===== src/rtl/spu_result_aggregator.sv =====
// ---------------------------------------------------------------------------
// spu_result_aggregator
//   Collects windows of same-op SPU results and reports count, sum, min and
//   max for each window as a byte-serial frame on a valid/ready port.
//
//   Optional feature macro: AGG_CHECKSUM_EN
//     defined   -> 6-byte frame, B5 = XOR of B0..B4, agg_last on B5
//     undefined -> 5-byte frame, agg_last on B4, no checksum logic
//
// Ports
//   clk        in   1  clock, all state on posedge
//   reset      in   1  synchronous active-high reset
//   res_valid  in   1  upstream result valid
//   res_data   in   8  upstream result, unsigned
//   res_op     in   2  OpSel tag of res_data
//   res_ready  out  1  result accepted this cycle (combinational)
//   flush      in   1  close the current partial window
//   agg_valid  out  1  frame byte valid
//   agg_ready  in   1  downstream accepts frame byte
//   agg_byte   out  8  frame byte (registered)
//   agg_last   out  1  final byte of frame (registered)
// ---------------------------------------------------------------------------
module spu_result_aggregator #(
  parameter int unsigned WINDOW = 4,
  parameter int unsigned DATA_W = 8
) (
  input  logic              clk,
  input  logic              reset,
  input  logic              res_valid,
  input  logic [DATA_W-1:0] res_data,
  input  logic [1:0]        res_op,
  output logic              res_ready,
  input  logic              flush,
  output logic              agg_valid,
  input  logic              agg_ready,
  output logic [7:0]        agg_byte,
  output logic              agg_last
);

  localparam logic [0:0] ST_ACCUM = 1'b0;
  localparam logic [0:0] ST_EMIT  = 1'b1;

`ifdef AGG_CHECKSUM_EN
  localparam logic [2:0] LAST_IDX = 3'd5;
`else
  localparam logic [2:0] LAST_IDX = 3'd4;
`endif

  localparam logic [5:0] WIN_CNT = 6'(WINDOW);

  logic [0:0]        r_state;
  logic [5:0]        r_count;
  logic [15:0]       r_sum;
  logic [DATA_W-1:0] r_min;
  logic [DATA_W-1:0] r_max;
  logic [1:0]        r_op;
  logic [2:0]        r_idx;
  logic              r_agg_valid;
  logic [7:0]        r_agg_byte;
  logic              r_agg_last;

  logic              w_op_conflict;
  logic              w_accept;
  logic              w_close;
  logic [5:0]        w_cnt_nxt;
  logic [15:0]       w_sum_nxt;
  logic [DATA_W-1:0] w_min_nxt;
  logic [DATA_W-1:0] w_max_nxt;
  logic [1:0]        w_op_nxt;
  logic [2:0]        w_idx_nxt;
  logic [7:0]        w_byte_nxt;

  // A sample tagged with a different op than the open window is refused;
  // it stays on the bus and opens the next window after the frame drains.
  assign w_op_conflict = (r_count != 6'd0) && (res_op != r_op);
  assign res_ready     = ~reset & (r_state == ST_ACCUM) & ~w_op_conflict;
  assign w_accept      = res_valid & res_ready;

  always_comb begin
    w_cnt_nxt = r_count;
    w_sum_nxt = r_sum;
    w_min_nxt = r_min;
    w_max_nxt = r_max;
    w_op_nxt  = r_op;
    if (w_accept) begin
      w_cnt_nxt = r_count + 6'd1;
      w_sum_nxt = r_sum + 16'(res_data);
      if (res_data < r_min) w_min_nxt = res_data;
      if (res_data > r_max) w_max_nxt = res_data;
      if (r_count == 6'd0)  w_op_nxt  = res_op;
    end
  end

  // Close on a filling accept, a refused op change, or a flush that has at
  // least one sample (including one accepted in this same cycle).
  assign w_close = (r_state == ST_ACCUM) &
                   ((w_accept & (w_cnt_nxt == WIN_CNT)) |
                    (res_valid & w_op_conflict) |
                    (flush & (w_cnt_nxt != 6'd0)));

  assign w_idx_nxt = r_idx + 3'd1;

  // Bytes after B0 are taken from the frozen accumulators while emitting.
  always_comb begin
    case (w_idx_nxt)
      3'd1:    w_byte_nxt = r_sum[15:8];
      3'd2:    w_byte_nxt = r_sum[7:0];
      3'd3:    w_byte_nxt = 8'(r_min);
      3'd4:    w_byte_nxt = 8'(r_max);
`ifdef AGG_CHECKSUM_EN
      3'd5:    w_byte_nxt = {r_op, r_count} ^ r_sum[15:8] ^ r_sum[7:0] ^
                            8'(r_min) ^ 8'(r_max);
`endif
      default: w_byte_nxt = '0;
    endcase
  end

  always_ff @(posedge clk) begin
    if (reset) begin
      r_state     <= ST_ACCUM;
      r_count     <= '0;
      r_sum       <= '0;
      r_min       <= '1;
      r_max       <= '0;
      r_op        <= '0;
      r_idx       <= '0;
      r_agg_valid <= 1'b0;
      r_agg_byte  <= '0;
      r_agg_last  <= 1'b0;
    end else begin
      case (r_state)
        ST_ACCUM: begin
          r_count <= w_cnt_nxt;
          r_sum   <= w_sum_nxt;
          r_min   <= w_min_nxt;
          r_max   <= w_max_nxt;
          r_op    <= w_op_nxt;
          if (w_close) begin
            r_state     <= ST_EMIT;
            r_idx       <= '0;
            r_agg_valid <= 1'b1;
            r_agg_byte  <= {w_op_nxt, w_cnt_nxt};
            r_agg_last  <= 1'b0;
          end
        end
        ST_EMIT: begin
          if (agg_ready) begin
            if (r_idx == LAST_IDX) begin
              r_state     <= ST_ACCUM;
              r_count     <= '0;
              r_sum       <= '0;
              r_min       <= '1;
              r_max       <= '0;
              r_op        <= '0;
              r_idx       <= '0;
              r_agg_valid <= 1'b0;
              r_agg_byte  <= '0;
              r_agg_last  <= 1'b0;
            end else begin
              r_idx      <= w_idx_nxt;
              r_agg_byte <= w_byte_nxt;
              r_agg_last <= (w_idx_nxt == LAST_IDX);
            end
          end
        end
        default: r_state <= ST_ACCUM;
      endcase
    end
  end

  assign agg_valid = r_agg_valid;
  assign agg_byte  = r_agg_byte;
  assign agg_last  = r_agg_last;

endmodule


===== config.mk =====
export PLATFORM = ihp-sg13g2
export DESIGN_NAME = spu_result_aggregator
export DESIGN_NICKNAME = d
export VERILOG_FILES = /design/src/rtl/spu_result_aggregator.sv
export SDC_FILE = /design/constraint.sdc
export NUM_CORES = 1
export LEC_CHECK = 0
export BUFFER_PORTS_ARGS = -buffer_cell sg13g2_buf_4
export CAP_MARGIN = 20
export CORE_MARGIN = 24
export CORE_UTILIZATION = 25
export DETAILED_ROUTE_END_ITERATION = 8
export GPL_TIMING_DRIVEN = 0
export SLEW_MARGIN = 40
export SYNTH_ARGS = -nofsm -noshare
export SYNTH_HDL_FRONTEND = slang
export SYNTH_SLANG_ARGS = --single-unit
export TNS_END_PERCENT = 20

===== constraint.sdc =====
create_clock -name clk -period 1.9 [get_ports clk]
set_input_delay 0.285 -clock clk [delete_from_list [all_inputs] [get_ports clk]]
set_output_delay 0.285 -clock clk [all_outputs]
set_load 0.01 [all_outputs]

==> results of run 1 <==
[worst max path at each step]
stage | slack [ns] | startpoint | to
3_5_place_dp | -0.38 | agg_ready | r_sum[10]
5_1_grt | 0.004 | r_op[1] | r_idx[1]
3_3_place_gp | 0.03 | res_data[1] | r_sum[14]
4_1_cts | 0.005 | r_count[1] | r_min[4]
6_report | 0.14 | r_count[3] | r_sum[10]
2_1_floorplan | 0.36 | res_op[1] | r_idx[1]
[cell usage in the layout (no fill, tap or decap), drive strengths merged, types with 8 or more instances in the layout]
cell,count
buf,97
o21ai,58
dfrbpq,54
tiehi,54
nor2,41
inv,37
a21oi,32
nand2,24
a22oi,19
and2,15
nand3,14
xnor2,13
nand2b,13
a221oi,11
or3,10
mux2,10
nor4,10
mux4,8
nor2b,8
[cell usage after synthesis, types with 3 or more instances]
cell type  instances
a21o_1             5
a21oi_1           31
a221oi_1          11
a22oi_1           19
and2_1            15
buf_1             25
buf_2             13
dfrbpq_1          54
inv_1             35
mux2_1            10
mux4_1             8
nand2_1           24
nand2b_1          12
nand3_1           14
nand3b_1           7
nand4_1            7
nor2_1            38
nor2_2             3
nor2b_1            7
nor3_1             5
nor4_1             8
o21ai_1           58
or2_1              7
or3_1             10
or4_1              3
xnor2_1           13
[stage by stage]
stage               hold slack, ns  utilization (%)  total power, mW
floorplan                    0.281                -             1.90
global placement             0.286             27.8             2.01
detailed placement           0.289             28.4             2.02
CTS                          0.292             29.4             2.66
global route                 0.294             29.5             2.75
finish                       0.294             29.5             2.65
[power breakdown]
group	total, mW	switching (mW)	internal [mW]
logic	0.380	0.229	0.150
registers	1.64	0.0336	1.60
clock network	0.634	0.281	0.352
[repair_timing]
action,CTS,global route
endpoints found under the hold margin,0,0
setup buffers,4,1
pin swaps,3,4
setup endpoints to repair,7,26
cloned,0,0
resized for setup,2,9
[critical path: cells and delay by family (launching register included)]
kind / cells / cell delay, ns
AND/OR/NAND/NOR: 3 / 0.40
buffers and inverters: 6 / 0.61
flip-flops: 1 / 0.20
AO/OA/AOI/OAI: 4 / 0.41
[cell type report]
type,instances,area (um2)
fillers,1842,18900
tie cells,54,392
plain buffers,42,414
clock inverters,2,10.9
clock buffers,9,212
flip-flops and latches,54,2650
inverters,35,191
multi-input cells,328,3570
repair buffers,46,483
[registers in the layout (all words and copies together) (netlist names), 2 cells and up]
name and cells:
agg_byte 8, r_op 2, r_idx 3, r_min 8, r_sum 16, r_max 8, r_count 6
[logic make-up (layout without fill, tap and decap cells)]
| kind of cell | Yosys count | after routing | synth area share, % |
|---|---|---|---|
| buffers and inverters | 78 | 134 | 8.96 |
| DFF | 54 | 54 | 38.7 |
| and+or+nand+nor | 170 | 170 | 23.5 |
| muxes | 18 | 18 | 7.12 |
| xor gates and xnor gates | 15 | 15 | 3.19 |
| other | 1 | 54 | 0.106 |
| AOI/OAI and AO/OA | 125 | 125 | 18.3 |
[per-layer routing]
layer	vias to the layer above	GRT usage (%)
Metal4	2	0
Metal5	-	0
Metal3	72	7.66
Metal1	1825	-
Metal2	1585	10.7
==> impl_metrics.env, run 1 <==
export IMPL_synthFlopType="dfrbpq_1"
export IMPL_cts_hold_buffers=0
export IMPL_max_stage_delay_ns=0.20
export IMPL_power_density_nw_per_um2=335
export IMPL_worst_endpoint_required_ns=1.95
export IMPL_setup_viol=0
export IMPL_nNetsFinal=585
export IMPL_clock_fmax_ghz=0.567
export IMPL_fin_setup_tns_ns=0
export IMPL_grt_total_usage_pct=4.51
export IMPL_start_kind="register"
export IMPL_fanout_violations=0
export IMPL_post_dp_hpwl_mm=11.9
export IMPL_period_share_pct=92.8
export IMPL_synth_area_top_cells="dfrbpq_1 (39%), o21ai_1 (7.7%), mux4_1 (4.5%)"
export IMPL_wl_metal4_um=478
export IMPL_hold_path_startpoint="agg_valid"
export IMPL_die_w_um=213
export IMPL_ir_drop_mv=3.39
export IMPL_h_tree_depth=3
export IMPL_cp_end_kind="register"
export IMPL_finalCriticalPeriod_ns=1.76
export IMPL_slew_headroom_pct=82.8
export IMPL_vias=3484
export IMPL_critPathMaxFanout=8
export IMPL_synth_cell_types=38
export IMPL_cts_tree="built"
export IMPL_ys_ff_latch=54
export IMPL_place_inst=555
export IMPL_vias_per_cell=6.11
export IMPL_remaining_drc_errors=0
export IMPL_slowest_stage="dfrbpq_1"
export IMPL_dieArea_um2=45500
export IMPL_path_cells="buf_16, nor4_2, a22oi_1, o21ai_1, buf_4, buf_4, nor2b_2, a221oi_1, buf_2, buf_4, buf_4, or3_1, a21oi_1"
export IMPL_syn_area_um2=6830
export IMPL_r2r_slack_ns=0.14
export IMPL_grt_start_max_net_pins=9
export IMPL_clock_root_buffer="buf_8"
export IMPL_ff2ff_path_depth=13
export IMPL_outcome="finished clean"
export IMPL_instances_no_fill=570
export IMPL_tap_cell_count=0
export IMPL_totalWireLength_mm=14.8
export IMPL_stdcell_area_um2=7920
export IMPL_die_y_um=213
export IMPL_clock_skew_ns=0.00344
export IMPL_numCtsBuffers=9
export IMPL_initial_utilization_pct=25.4
export IMPL_yosys_area_top_type="dfrbpq_1"
export IMPL_grt_overflow_total=0
export IMPL_min_to="agg_valid"
export IMPL_coreArea_um2=26800
export IMPL_cap_violations=0
export IMPL_antenna_found_initial=0
export IMPL_clk_path_buf_depth=2
export IMPL_reg2reg_from="r_count[3]"
export IMPL_io_pins=26
export IMPL_synth_cells=461
export IMPL_clock_latency_ns=0.18
export IMPL_antenna_left=0
export IMPL_port_buffers=17
export IMPL_arrival_ns=1.81
export IMPL_wl_metal3_mm=6.91
export IMPL_synth_top_area_share_pct=38.7
export IMPL_clock_sinks=54
export IMPL_crit_type="reg2reg"
export IMPL_whs_path_depth=2
export IMPL_drt_iter0_markers=192
export IMPL_clkSlewWorstSetupHoldPaths_ns=0.03
export IMPL_worstReg2RegEnd="r_sum[10]"
export IMPL_hold_viol=0
export IMPL_cpMostUsedCell="buf_4"
export IMPL_dp_slack_ns=-0.379
export IMPL_worst_pin_slew_ns=0.432
export IMPL_hp_class="reg2reg"
export IMPL_antenna_cells=0
export IMPL_drive_above_1_share_pct=11.2
export IMPL_grt_pass1_wl_mm=23.1
export IMPL_rsz0062_at_grt="no"
export IMPL_gp_congestion=0.487
export IMPL_wire_per_inst_um=26.0
export IMPL_drv_slew=0
export IMPL_setup_slack_ns=0.136
export IMPL_num_rows=43
export IMPL_first_global_vias=3450
export IMPL_avgSynthCellArea_um2=14.8
export IMPL_yosysWarnings=1
export IMPL_top_layer="Metal5"
export IMPL_leakagePower_nw=1210
export IMPL_post_dp_cell_area_um2=7630
export IMPL_areaGrowthSynthToFinish_pct=16.0
export IMPL_drtPass1Iterations=4
export IMPL_yosysSeqAreaShare_pct=38.7
export IMPL_wl_metal2_mm=7.42
No activity file was read; power rests on OpenSTA's default activity.
==> run 2, diff against run 1 <==
clock period = 1.6 ns   (was 1.9 ns; I/O delays follow)
==> impl_metrics.env, run 2 (same netlist as run 1, synthesis figures left out) <==
export IMPL_drive_above_1_share_pct=13.5
export IMPL_hp_class="in2reg"
export IMPL_reg2reg_from="r_op[1]"
export IMPL_ir_drop_mv=3.88
export IMPL_p_comb_share_pct=14.9
export IMPL_leakagePower_nw=1200
export IMPL_hold_path_startpoint="res_op[1]"
export IMPL_intPower_mw=2.53
export IMPL_power_switching_mw=0.654
export IMPL_worst_endpoint_required_ns=1.65
export IMPL_cts_tree="built"
export IMPL_startpoint="r_op[1]"
export IMPL_cap_violations=0
export IMPL_setup_viol=4
export IMPL_totalWireLength_mm=15.3
export IMPL_slew_headroom_pct=82.5
export IMPL_remaining_drc_errors=0
export IMPL_final_util_pct=30.5
export IMPL_fanout_violations=0
export IMPL_grt_start_max_net_pins=9
export IMPL_wire_per_inst_um=26.0
export IMPL_antenna_found_initial=0
export IMPL_cts_hold_buffers=0
export IMPL_rsz0062_at_grt="yes"
export IMPL_swShare_pct=20.6
export IMPL_failed_checks="negative setup slack"
export IMPL_tap_cell_count=0
export IMPL_grt_pass1_wl_mm=23.7
export IMPL_stdcell_area_um2=8200
export IMPL_port_buffers=17
export IMPL_grt_total_usage_pct=4.60
export IMPL_mostFrequentLayoutCells="buf_1 (58), o21ai_1 (58), tiehi (54), dfrbpq_1 (48)"
export IMPL_coreArea_um2=26800
export IMPL_vias_per_cell=6.10
export IMPL_fin_setup_tns_ns=-0.0917
export IMPL_die_y_um=213
export IMPL_pwr_share_seq_pct=61.4
export IMPL_post_dp_hpwl_mm=11.9
export IMPL_drv_slew=0
export IMPL_clock_skew_ns=0.00280
export IMPL_num_rows=43
export IMPL_first_global_vias=3534
export IMPL_clock_sinks=54
export IMPL_top_register="r_sum"
export IMPL_vias=3578
export IMPL_outcome="complete, but fails checks"
export IMPL_cp_end_kind="register"
export IMPL_numCtsBuffers=9
export IMPL_power_density_nw_per_um2=388
export IMPL_initial_utilization_pct=25.4
export IMPL_dieArea_um2=45500
export IMPL_critPathMaxFanout=3
export IMPL_dp_slack_ns=-0.634
export IMPL_die_w_um=213
export IMPL_clk_path_buf_depth=2
export IMPL_drt_iter0_markers=198
export IMPL_total_power_mw=3.18
export IMPL_io_pins=26
export IMPL_gp_congestion=0.487
export IMPL_crit_type="reg2reg"
export IMPL_start_kind="register"
export IMPL_clock_root_buffer="buf_8"
export IMPL_antenna_left=0
export IMPL_p_clk_share_pct=23.6
export IMPL_wl_metal2_mm=7.57
export IMPL_antenna_cells=0
export IMPL_clock_latency_ns=0.18
export IMPL_drtPass1Iterations=4
export IMPL_h_tree_depth=3
export IMPL_clock_fmax_ghz=0.612
export IMPL_areaGrowthSynthToFinish_pct=20.0
export IMPL_post_dp_cell_area_um2=7630
export IMPL_worst_pin_slew_ns=0.440
export IMPL_clkSlewWorstSetupHoldPaths_ns=0.03
export IMPL_nNetsFinal=602
export IMPL_setup_slack_ns=-0.0331
export IMPL_arrival_ns=1.69
export IMPL_wl_metal3_mm=6.96
export IMPL_grt_overflow_total=0
export IMPL_finalCriticalPeriod_ns=1.63
export IMPL_period_share_pct=102
export IMPL_wl_metal4_um=756
export IMPL_largest_register_ffs=16
export IMPL_hold_viol=0
-- run 2: cell types whose count changed in the layout (fill, tap and decap cells not counted), moves of 2 or more --
cell and delta:
a21oi_1 -4, buf_1 +13, buf_2 -2, a21oi_2 +4, buf_8 +5, dfrbpq_2 +6, dfrbpq_1 -6
-- run 2: routing by layer --
metal   part of all wire, %  vias up  global-route usage (%)
Metal1                    -     1862                       -
Metal2                   50     1602                    11.0
Metal3                   46      114                    7.78
Metal4                  4.9        0                       0
Metal5                    0        -                       0
-- run 2: what timing repair did --
action / in CTS / in global routing
setup buffers: 18 / 10
pin swaps: 11 / 21
resized for setup: 28 / 15
setup endpoints to repair: 27 / 36
-- run 2: area by class of cell --
class                           count  area, um2
Clock buffer                        9        212
Clock inverter                      2       10.9
Inverter                           35        191
Sequential cell                    54       2660
Tie cell                           54        392
Buffer                             36        361
Fill cell                        1818      18600
Timing Repair Buffer               69        775
Multi-Input combinational cell    328       3600
-- run 2: final timing paths --
path | to | slack, ns | cells past startpoint
setup / recovery | r_sum[15] | -0.03 | 13
hold reg to reg | agg_valid | 0.29 | 2
setup reg to reg | r_sum[15] | -0.03 | 13
hold / removal | r_op[1] | 0.27 | 3
-- run 2: power by group through the flow --
stage	Combinational, mW	Clock [mW]	Sequential [mW]
global route	0.529	0.816	1.96
global placement	0.420	0	1.96
finish	0.475	0.752	1.95
CTS	0.469	0.775	1.95
detailed placement	0.442	0	1.96
floorplan	0.308	0	1.95
-- run 2: metrics by stage --
step           cells  hold slack, ns
2_1_floorplan    514           0.281
3_3_place_gp     531           0.286
3_5_place_dp     555           0.289
4_1_cts          581           0.248
5_1_grt          587           0.249
6_report         587           0.266
-- run 2: critical path: stages (launching register included) --
cell      delay, ns
dfrbpq_2       0.20
xnor2_1        0.13
buf_1          0.11
a22oi_1        0.08
o21ai_1        0.12
buf_4          0.13
buf_16         0.07
nor2b_2        0.10
a221oi_1       0.08
buf_2          0.12
buf_8          0.08
buf_2          0.07
or4_1          0.18
o21ai_1        0.04
